[src/rtl/dna_loader.sv]
// Packs a 2-bit nucleotide stream into 16-bit words (8 per word) and writes them to sequence memory.
// Latency: a word write appears one cycle after its filling handshake; ready pulses two cycles after the last handshake.
// Backpressure: nuc_ready is high only while loading; the stream stalls in IDLE, FINAL, NOTIFY and ERR.
module dna_loader #(
    parameter int MAX_NUC = 4096,
    parameter int ADDR_W  = 9
) (
    input  logic              clock,
    input  logic              reset,
    input  logic              start,
    input  logic [1:0]        nuc_in,
    input  logic              nuc_valid,
    input  logic              nuc_last,
    output logic              nuc_ready,
    output logic              mem_we,
    output logic [ADDR_W-1:0] mem_addr,
    output logic [15:0]       mem_wdata,
    output logic [15:0]       dna_length,
    output logic              ready,
    output logic              busy,
    output logic              error
);

    typedef enum logic [2:0] {
        S_IDLE,
        S_LOAD,
        S_FINAL,
        S_NOTIFY,
        S_ERR
    } state_t;

    // Index of the last nucleotide that fits; accepting it without nuc_last overflows.
    localparam logic [15:0] LAST_IDX = 16'(MAX_NUC - 1);

    state_t              state_q;
    logic [15:0]         cnt_q;
    logic [ADDR_W-1:0]   addr_q;
    logic [15:0]         pack_q;
    logic                mem_we_q;
    logic [ADDR_W-1:0]   mem_addr_q;
    logic [15:0]         mem_wdata_q;
    logic [15:0]         dna_length_q;
    logic                ready_q;
    logic                busy_q;
    logic                error_q;

    logic                hs;
    logic [2:0]          slot;
    logic [15:0]         pack_d;
    logic [15:0]         cnt_d;

    assign nuc_ready  = (state_q == S_LOAD);
    assign mem_we     = mem_we_q;
    assign mem_addr   = mem_addr_q;
    assign mem_wdata  = mem_wdata_q;
    assign dna_length = dna_length_q;
    assign ready      = ready_q;
    assign busy       = busy_q;
    assign error      = error_q;

    // Handshake qualification and the word as it looks once the current nucleotide is merged in.
    always_comb begin
        hs     = nuc_valid && nuc_ready;
        slot   = cnt_q[2:0];
        pack_d = pack_q | (16'(nuc_in) << {slot, 1'b0});
        cnt_d  = cnt_q + 16'd1;
    end

    // Load FSM with all outputs registered; write strobe and ready default low every cycle.
    always_ff @(posedge clock) begin
        if (reset) begin
            state_q      <= S_IDLE;
            cnt_q        <= '0;
            addr_q       <= '0;
            pack_q       <= '0;
            mem_we_q     <= 1'b0;
            mem_addr_q   <= '0;
            mem_wdata_q  <= '0;
            dna_length_q <= '0;
            ready_q      <= 1'b0;
            busy_q       <= 1'b0;
            error_q      <= 1'b0;
        end else begin
            mem_we_q <= 1'b0;
            ready_q  <= 1'b0;
            case (state_q)
                S_IDLE, S_ERR: begin
                    if (start) begin
                        state_q <= S_LOAD;
                        cnt_q   <= '0;
                        addr_q  <= '0;
                        pack_q  <= '0;
                        busy_q  <= 1'b1;
                        error_q <= 1'b0;
                    end
                end
                S_LOAD: begin
                    if (hs) begin
                        cnt_q <= cnt_d;
                        if (nuc_last) begin
                            // Flush the (possibly partial) word exactly once, even if slot 7 was just filled.
                            state_q     <= S_FINAL;
                            mem_we_q    <= 1'b1;
                            mem_addr_q  <= addr_q;
                            mem_wdata_q <= pack_d;
                            pack_q      <= '0;
                        end else if (slot == 3'd7) begin
                            mem_we_q    <= 1'b1;
                            mem_addr_q  <= addr_q;
                            mem_wdata_q <= pack_d;
                            pack_q      <= '0;
                            addr_q      <= addr_q + 1'b1;
                            // MAX_NUC is a multiple of 8, so overflow always coincides with a full word.
                            if (cnt_q == LAST_IDX) begin
                                state_q <= S_ERR;
                                error_q <= 1'b1;
                                busy_q  <= 1'b0;
                            end
                        end else begin
                            pack_q <= pack_d;
                        end
                    end
                end
                S_FINAL: begin
                    dna_length_q <= cnt_q;
                    ready_q      <= 1'b1;
                    state_q      <= S_NOTIFY;
                end
                S_NOTIFY: begin
                    busy_q  <= 1'b0;
                    state_q <= S_IDLE;
                end
                default: begin
                    state_q <= S_IDLE;
                    busy_q  <= 1'b0;
                end
            endcase
        end
    end

endmodule

[config.mk]
export PLATFORM = asap7
export DESIGN_NAME = dna_loader
export DESIGN_NICKNAME = d
export VERILOG_FILES = /design/src/rtl/dna_loader.sv
export SDC_FILE = /design/constraint.sdc
export NUM_CORES = 1
export LEC_CHECK = 0
export ABC_AREA = 0
export BUFFER_PORTS_ARGS = -buffer_cell BUFx2_ASAP7_75t_R
export CORE_ASPECT_RATIO = 1.4
export CORE_MARGIN = 3
export CORE_UTILIZATION = 45
export CORNER = BC
export DETAILED_ROUTE_END_ITERATION = 10
export PLACE_DENSITY = 0.8
export SKIP_CTS_REPAIR_TIMING = 1
export SLEW_MARGIN = 20
export SYNTH_ARGS = -nofsm -noshare
export SYNTH_HDL_FRONTEND = slang
export SYNTH_SLANG_ARGS = --single-unit
[constraint.sdc]
# times in ps, capacitances in fF
create_clock -name clock -period 195 [get_ports clock]
set_input_delay 29.25 -clock clock [delete_from_list [all_inputs] [get_ports clock]]
set_output_delay 29.25 -clock clock [all_outputs]
set_load 0.5 [all_outputs]
# [Word level (Yosys, flattened, before mapping)]
# Cells that the tools add are included.
[word_totals] register_bits=89 inputBits=7 output_inout_bits=46
[classes] n_addsub=2 eq_ne=12 shift=1 muxes=37 n_bitwise=4 n_reduce_logical=12
[ops] cell="16-bit 2-to-1 mux" count=7
[ops] cell="16-bit one-hot mux with 2 select lines" count=2
[ops] cell="9-bit 2-to-1 mux" count=6
[ops] cell="9-bit one-hot mux with 2 select lines" count=1
[ops] cell="16-bit by 1-bit adder with 16-bit output, second input constant" count=1
[ops] cell="16-bit by 12-bit == test with 1-bit output, second input constant" count=1
[ops] cell="16-bit bitwise OR" count=1
[ops] cell="2-bit by 4-bit left shift with 16-bit output" count=1
[ops] cell="3-bit 2-to-1 mux" count=5
[ops] cell="1-bit 2-to-1 mux" count=13
[ops] cell="6-bit AND reduction" count=2
[ops] cell="9-bit by 1-bit adder with 9-bit output, second input constant" count=1
[ops] cell="3-bit one-hot mux with 3 select lines" count=1
[ops] cell="3-bit == test, second input constant" count=2
[ops] cell="2-bit by 1-bit inequality test with 1-bit output, second input constant" count=3
[ops] cell="3-bit by 2-bit inequality test with 1-bit output, second input constant" count=2
[ops] cell="3-bit AND reduction" count=2
[ops] cell="5-bit AND reduction" count=1
[ops] cell="2-bit inequality test, second input constant" count=2
[ops] cell="4-bit AND reduction" count=1
[ops] cell="2-bit nonzero test" count=2
[ops] cell="3-bit by 1-bit == test with 1-bit output, second input constant" count=1
[ops] cell="3-bit by 2-bit == test with 1-bit output, second input constant" count=1
[ops] cell="3-bit zero test" count=1
[ops] cell="other kinds (6)" count=8

# [Longest topological paths before layout]
# Gate-level depths: netlist (run 1).
[logic_depth] word_depth=6 ltp_mapped=8

# [Worst setup path before layout (run 1)]
# Ideal clock, no wire load.
[synth_path] path_type="flip-flop to flip-flop" from="register cnt_q[2]" to="register cnt_q[15]" setup_ps=15.2 t_arrival_ps=186.4 required_ps=179.8 setup_slack_ps=-6.6 stages_incl_launch_ff=8 n_path_buf=2 synth_period_minus_slack_ps=201.6 path_cell_list="DFFHQNx1 BUFx6f OR5x1 OR2x2 OR3x2 BUFx6f OAI21x1 AND3x2"
[synth_via] elab_chain_cells=3
[synth_lines] item="start: declaration" line="36" text="logic [15:0] cnt_q;"
[synth_lines] item="start signal: assignment" line="99" text="cnt_q <= cnt_d;"
[synth_lines] item="16-bit by 1-bit adder with 16-bit output" line="66" text="cnt_d = cnt_q + 16'd1;"
[synth_lines] item="16-bit 2-to-1 mux" line="98" text="if (hs) begin"
[synth_lines] item="16-bit one-hot mux with 2 select lines" line="86" text="case (state_q)"
# Every way passes these cells. The select of a mux whose other input is x is not followed.
# A chain may end at the register's enable or synchronous reset.

# [Worst setup path after layout (run 1)]
[layout_path] from="register state_q[2]" to="output nuc_ready"
[layout_via] elab_chain_cells=1
[layout_lines] item="start: declaration" line="35" text="state_t state_q;"
[layout_lines] item="start signal: assignment" line="72" text="state_q <= S_IDLE;"
[layout_lines] item="start signal: assignment" line="89" text="state_q <= S_LOAD;"
[layout_lines] item="start signal: assignment" line="102" text="state_q <= S_FINAL;"
[layout_lines] item="3-bit by 1-bit == test with 1-bit output" line="52" text="assign nuc_ready = (state_q == S_LOAD);"
[layout_lines] item="end: declaration" line="14" text="output logic nuc_ready,"
# Every way passes these cells.

==> metrics.yaml, run 1 <==
route:
  firstDrtPassIters: 4
  wl_um: 1240
  via_per_inst: 6.67
  wire_per_inst_um: 1.94
  drtIter0Drc: 65
  drc: 0
  postRouteAntennaNets: 0
  via_count: 4266
timing:
  maxSlewViolCount: 0
  hold_viol_final: 0
  finalCriticalPeriod_ps: 203
  maxSlewHeadroom_pct: 80.3
  worst_slack_ps: -8.42
  fin_tns_setup_ps: -8.42
  setup_viol: 1
  worstMarginPinSlew_ps: 63.1
  min_period_over_period_pct: 104
  rsz0062_at_grt: "yes"
  fmax_mhz: 4920
  skew_ps: 3.69
clock_network:
  clk_latency_ps: 50
  cts_buffers: 9
  cts_num_sinks: 89
  cts-root-buf: "BUFx4"
  cts_buffer_depth: 2
  h-tree-depth: 3
  clk_pin_slew_worst_paths_ps: 23
  cts_tree: "built"
placed_design:
  portBuffers: 52
  place_area_um2: 67.6
  hpwl_um: 942
  gp_congestion: 0.549
logic_synthesis:
  netlist_instances: 454
  ys_ff_latch: 89
  yosysTopAreaCell: "DFFHQNx1"
  synth_top_area_share_pct: 43.5
  synth-xor-area-share_pct: 0.269
  ys_seq_area_share_pct: 43.5
  yosysWarnings: 1
  synth_fa_ha_area_share_pct: 0
  synthSimpleGateAreaFrac_pct: 20.7
  netlist_area_um2: 59.7
  syn-num-nets: 461
  synth_comb_area_leader: "compound AO/OA/AOI/OAI gates"
  syn_avg_cell_area_um2: 0.131
  synth-compound-area-share_pct: 26.2
  synthDistinctLibCells: 31
  synth.area.top_cells: "DFFHQNx1, OA211x2, NAND2x1"
power_and_ir_drop:
  p_int_uw: 1080
  clockPowerShare_pct: 37.4
  leakage_uw: 0.0467
  p_per_area_nw_per_um2: 20600
  p_switching_uw: 400
  vdd_drop_max_mv: 8.11
  seqPwrFrac_pct: 49.1
  finalPower_uw: 1480
  swShare_pct: 27.1
  power_frac_comb_pct: 13.5
final_layout:
  nets: 544
  syn_to_final_growth_pct: 19.9
  final_layout_size_suffix_gt1_share_pct: 37.5
  n_fill_cell: 626
  fin_area_um2: 71.6
  ff_latch_area_um2: 26.0
  n_antenna_cell: 0
  final_core_util_pct: 56.0
  multiInputGateArea_um2: 28.1
floorplanning:
  die_area_um2: 309
  rows: 49
  die_y_um: 19.6
  die-width_um: 15.7
  core_area_um2: 128
  boundaryPins: 53
  start_util_pct: 46.7
grt:
  track_usage_pct: 4.70
  grt_max_degree: 33
  grt_pass1_wl_um: 1930
  first_global_vias: 4019
  grt_overflow: 0
worst_setup_path:
  crit_required_ps: 166
  cpPeakStageDelay_ps: 45
  crit_type: "flip-flop to output pin"
  path_cells: "INVx1, OR3x1, INVx2, BUFx6f, BUFx6f"
  cp_max_fo: 5
  critPathMostFrequentCell: "BUFx6f"
  crit_slowest_cell: "DFFHQNx1"
  worstReg2RegStart: "state_q[0]$_SDFFE_PP0P_"
  startpoint: "state_q[2]$_SDFFE_PP0P_"
  arrival_ps: 174
  cp_top_family: "buffers and inverters"
  worst_setup_path_start_kind: "flip-flop"
  critPathBufInv: 4
  crit_path_end_kind: "output pin"
worst_hold_path:
  hold_class: "input port to flip-flop"
  min_from: "nuc_valid"
run_status:
  violations: "negative setup slack"
  status: "complete, but fails checks"
run:
  maxCapViolations: 0
-- logic make-up after synthesis --
kind of cell | Yosys count
DFF | 89
buffers and inverters | 98
and+or+nand+nor | 136
AOI/OAI and AO/OA | 130
xor gates and xnor gates | 1
-- worst paths after layout --
check | endpoint | slack [ps] | cells after the start
setup / recovery | nuc_ready | -8 | 5
hold / removal | cnt_q[3]$_SDFFE_PP0P_ | 7 | 4
setup reg to reg | pack_q[6]$_SDFFE_PP0P_ | 5 | 7
hold reg to reg | pack_q[1]$_SDFFE_PP0P_ | 36 | 1
-- layer usage --
metal | routed length [um] | vias up | part of all wire (%) | global-route usage [%]
M2 | 403 | 2268 | 32 | 8.44
M1 | - | 1722 | - | -
M3 | 675 | 227 | 54 | 10.6
M4 | 121 | 49 | 9.7 | 2.27
M6 | 0 | 0 | 0 | 0
M7 | 0 | - | 0 | 0
M5 | 41 | 0 | 3.3 | 1.28
-- final cells by class --
class	instances	area share, %
timing repair buffer	102	12.0
sequential	89	36.3
tap	98	3.99
inverter	68	4.26
clock inverter	5	1.67
clock buffer	11	2.51
multi-input combinational	267	39.3
-- synth_stat cells, drive strengths merged --
cell type / number
AO211: 1
INV: 68
AOI21: 22
AOI211: 17
DFFHQN: 89
OR2: 12
XNOR2: 1
AND5: 1
AND2: 6
OAI21: 10
AO32: 7
OA211: 44
OA21: 9
AND3: 12
OR5: 2
AO221: 1
BUF: 30
OR4: 8
NOR2: 17
OR3: 30
AO21: 19
NAND2: 41
AND4: 7
-- worst min-delay path, delay by kind of cell --
| family | cells | cell delay [ps] |
|---|---|---|
| AO/OA/AOI/OAI | 1 | 6 |
| buffers and inverters | 2 | 21 |
| AND/OR/NAND/NOR | 1 | 13 |
-- state kept, by name, indices dropped and copies added (netlist names) --
name and count:
dna_length 16, state_q 3, cnt_q 16, mem_addr 9, pack_q 16, busy 1, mem_we 1, error 1
ready 1, mem_wdata 16, addr_q 9
-- per-stage QoR --
| step | instances | setup WS (ps) | hold WS (ps) |
|---|---|---|---|
| 2_1_floorplan | 454 | -4.61 | 34.2 |
| 3_3_place_gp | 615 | 6.47 | 35.0 |
| 3_5_place_dp | 615 | 4.59 | 35.5 |
| 4_1_cts | 631 | -26.5 | 7.32 |
| 5_1_grt | 640 | -15.3 | 6.58 |
| 6_report | 640 | -8.42 | 7.41 |
-- placed cells by master, fill, tap and decap left out, types with 5 or more instances in the layout --
master and instances:
DFFHQNx1 88, INVx1 66, BUFx2 51, OA211x2 44, BUFx3 44, NAND2x1 41, OR3x1 27, AOI21x1 22
AO21x1 19, NOR2x1 17, AOI211x1 17, OR2x2 12, OAI21x1 10, OA21x2 9, AND3x1 9, BUFx4 9
AND4x1 7, AO32x1 7, BUFx6f 7, AND2x2 6, OR4x1 5
-- power by group through the flow --
stage | Combinational (uW) | Sequential (uW) | Clock, uW
final | 200 | 725 | 552
after global routing | 209 | 726 | 571
after CTS | 189 | 726 | 553
after detailed placement | 188 | 754 | 0
after global placement | 185 | 753 | 0
after floorplan | 145 | 751 | 0
(Power assumes the default switching activity.)
==> run 2: changes to the inputs <==
--- a/config.mk
+++ b/config.mk
@@ -5,12 +5,13 @@
 export SDC_FILE = /design/constraint.sdc
 export NUM_CORES = 1
 export LEC_CHECK = 0
-export ABC_AREA = 0
+export ABC_AREA = 1
 export BUFFER_PORTS_ARGS = -buffer_cell BUFx2_ASAP7_75t_R
 export CORE_ASPECT_RATIO = 1.4
 export CORE_MARGIN = 3
 export CORE_UTILIZATION = 45
 export CORNER = BC
+export CTS_BUF_LIST = BUFx16f_ASAP7_75t_R
 export DETAILED_ROUTE_END_ITERATION = 10
 export PLACE_DENSITY = 0.8
 export SKIP_CTS_REPAIR_TIMING = 1
==> metrics.yaml, run 2 <==
floorplanning:
  rows: 52  # +6.1%
  die-width_um: 16.3  # +3.4%
  boundaryPins: 53  # unchanged
  core_area_um2: 143  # +12%
  start_util_pct: 46.3  # -0.34 points
  die_y_um: 20.4  # +3.8%
  die_area_um2: 331  # +7.3%
placed_design:
  gp_congestion: 0.557  # +1.3%
  dp_slack_ps: 1.90  # -2.69 ps
  placedCellCount: 697  # +13%
  hpwl_um: 1020  # +8.8%
  portBuffers: 52  # unchanged
  place_area_um2: 75.1  # +11%
logic_synthesis:
  netlist_instances: 529  # +17%
  synthDistinctLibCells: 27  # -13%
  synth-main-ff-cell: "DFFHQNx1"
  synth.area.top_cells: "DFFHQNx1, OA21x2, AOI21x1"
  syn-num-nets: 536  # +16%
  synth_common_cells: "DFFHQNx1, INVx1, OA21x2"
  syn_avg_cell_area_um2: 0.126  # -4.5%
  yosysTopAreaCell: "DFFHQNx1"
  yosysWarnings: 1  # unchanged
  ys_ff_latch: 89  # unchanged
  ys_seq_area_share_pct: 39.1  # -4.4 points
  synth_top_area_share_pct: 39.1  # -4.4 points
  async_flop_share_pct: 0  # unchanged
  netlist_area_um2: 66.4  # +11%
  yosysMostFrequentCell: "DFFHQNx1"
final_layout:
  syn_to_final_growth_pct: 19.1
  ff_latch_area_um2: 26.0  # +0.17%
  final_layout_size_suffix_gt1_share_pct: 38.0  # +0.53 points
  nets: 618  # +14%
  mostFrequentLayoutCell: "INVx1"
  multiInputGateArea_um2: 34.7  # +23%
  n_antenna_cell: 0  # unchanged
  n_fill_cell: 730  # +17%
  fin_area_um2: 79.1  # +10%
  final_cell_mix: "INVx1, OA21x2, DFFHQNx1"
  layout.cells.non_filler: 720  # +13%
power_and_ir_drop:
  vdd_drop_max_mv: 8.90  # +9.7%
  leakage_uw: 0.0507  # +8.7%
  power_frac_comb_pct: 18.3  # +4.8 points
  p_per_area_nw_per_um2: 22800  # +10%
  swShare_pct: 26.5  # -0.56 points
  clockPowerShare_pct: 39.1  # +1.7 points
  p_int_uw: 1320  # +23%
  p_switching_uw: 478  # +20%
  seqPwrFrac_pct: 42.6  # -6.5 points
  finalPower_uw: 1800  # +22%
route:
  via_count: 4409  # +3.4%
  firstDrtPassIters: 3  # -1
  drc: 0  # unchanged
  wl_um: 1310  # +5.2%
  drtIter0Drc: 52  # -20%
  via_per_inst: 6.12  # -8.1%
  postRouteAntennaNets: 0  # unchanged
  wire_per_inst_um: 1.82  # -6.5%
grt:
  track_usage_pct: 4.79  # +0.088 points
  grt_pass1_wl_um: 2090  # +8.5%
  first_global_vias: 4303  # +7.1%
  grt_max_degree: 29  # -12%
  grt_overflow: 0  # unchanged
run_status:
  status: "finished, final reports clean"
timing:
  maxSlewHeadroom_pct: 76.7  # -3.6 points
  skew_ps: 3.06  # -0.633 ps
  maxSlewViolCount: 0  # unchanged
  hold_viol_final: 0  # unchanged
  fmax_mhz: 5200  # +5.8%
  worstMarginPinSlew_ps: 74.7  # +11.5 ps
  min_period_over_period_pct: 98.6  # -5.7 points
  finalCriticalPeriod_ps: 192  # -11.2 ps
  fin_tns_setup_ps: 0  # +8.42 ps
  setup_viol: 0  # -1
  rsz0062_at_grt: "yes"
  worst_slack_ps: 2.74  # +11.2 ps
worst_setup_path:
  crit_type: "flip-flop to flip-flop"
  cp_max_fo: 7  # +2
  timing.reg2reg.worst_path_depth: 8  # +1
  crit_required_ps: 222  # +57 ps
  crit_path_end_kind: "flip-flop"
  arrival_ps: 220  # +45 ps
  worst_setup_path_start_kind: "flip-flop"
clock_network:
  cts_num_sinks: 89  # unchanged
  cts_buffers: 9  # unchanged
  cts_tree: "built"
  h-tree-depth: 3  # unchanged
  clk_latency_ps: 38  # -12 ps
  cts_buffer_depth: 2  # unchanged
  clk_pin_slew_worst_paths_ps: 9  # -14 ps
  cts-root-buf: "BUFx16f"
worst_hold_path:
  holdPathStages: 5  # +1
  hold_class: "input port to flip-flop"
run:
  maxCapViolations: 0  # unchanged
-- run 2: changes by cell type after synthesis, sizes merged, moves of 13 or more --
cell / change
INV: +21
OA21: +76
NOR2: +25
OAI21: +13
AOI21: +17
OA211: -44
OR3: -29
-- run 2: logic make-up (layout without fill, tap and decap cells) --
logic type / count (synthesis) / in the layout / synth area share, %
AOI/OAI and AO/OA: 177 / 177 / 28.8
xor gates and xnor gates: 2 / 2 / 0.483
buffers and inverters: 113 / 200 / 9.24
DFF: 89 / 89 / 39.1
and+or+nand+nor: 148 / 148 / 22.4
-- run 2: final timing paths --
path / from / to / slack (ps)
max: state_q[1]$_SDFFE_PP0P_ / cnt_q[11]$_SDFFE_PP0P_ / 3
min: start / state_q[0]$_SDFFE_PP0P_ / 27
min reg2reg: dna_length[6]$_SDFFE_PP0P_ / dna_length[6]$_SDFFE_PP0P_ / 36
max reg2reg: state_q[1]$_SDFFE_PP0P_ / cnt_q[11]$_SDFFE_PP0P_ / 3
-- run 2: final cells by class --
type | count | area share [%]
Sequential cell | 89 | 32.9
Tap cell | 104 | 3.84
Inverter | 89 | 5.00
Clock buffer | 9 | 3.65
Multi-Input combinational cell | 327 | 43.9
Clock inverter | 7 | 0.480
Timing Repair Buffer | 95 | 10.3
-- run 2: power groups by stage --
stage               Sequential (uW)  Clock [uW]  Combinational (uW)
finish                          768         706                 329
global route                    769         730                 344
CTS                             769         709                 317
detailed placement              785           0                 315
global placement                785           0                 311
floorplan                       786           0                 251
-- run 2: metrics by stage --
stage                     util [%]  hold WS (ps)
after floorplan                  -          35.1
after global placement        52.4          36.1
after detailed placement      52.4          36.3
after CTS                     54.7          25.5
after global routing          55.2          26.8
final                         55.2          26.9
-- run 2: routing by layer --
layer | share of wire [%] | vias to the layer above | routed length [um] | track usage, %
M7 | 0 | - | 0 | 0
M3 | 52 | 156 | 678 | 10.2
M1 | - | 1861 | - | -
M4 | 8.2 | 32 | 107 | 1.97
M2 | 36 | 2360 | 474 | 9.36
M6 | 0 | 0 | 0 | 0
M5 | 3.5 | 0 | 46 | 1.62
-- run 2: worst max-delay path: stages (launching register included) --
cell and delay (ps):
DFFHQNx2 50, NAND2x2 19, NOR2x2 13, INVx2 10, OAI21x1 25, BUFx6f 22, BUFx3 15, OAI21x1 9
AND3x1 18
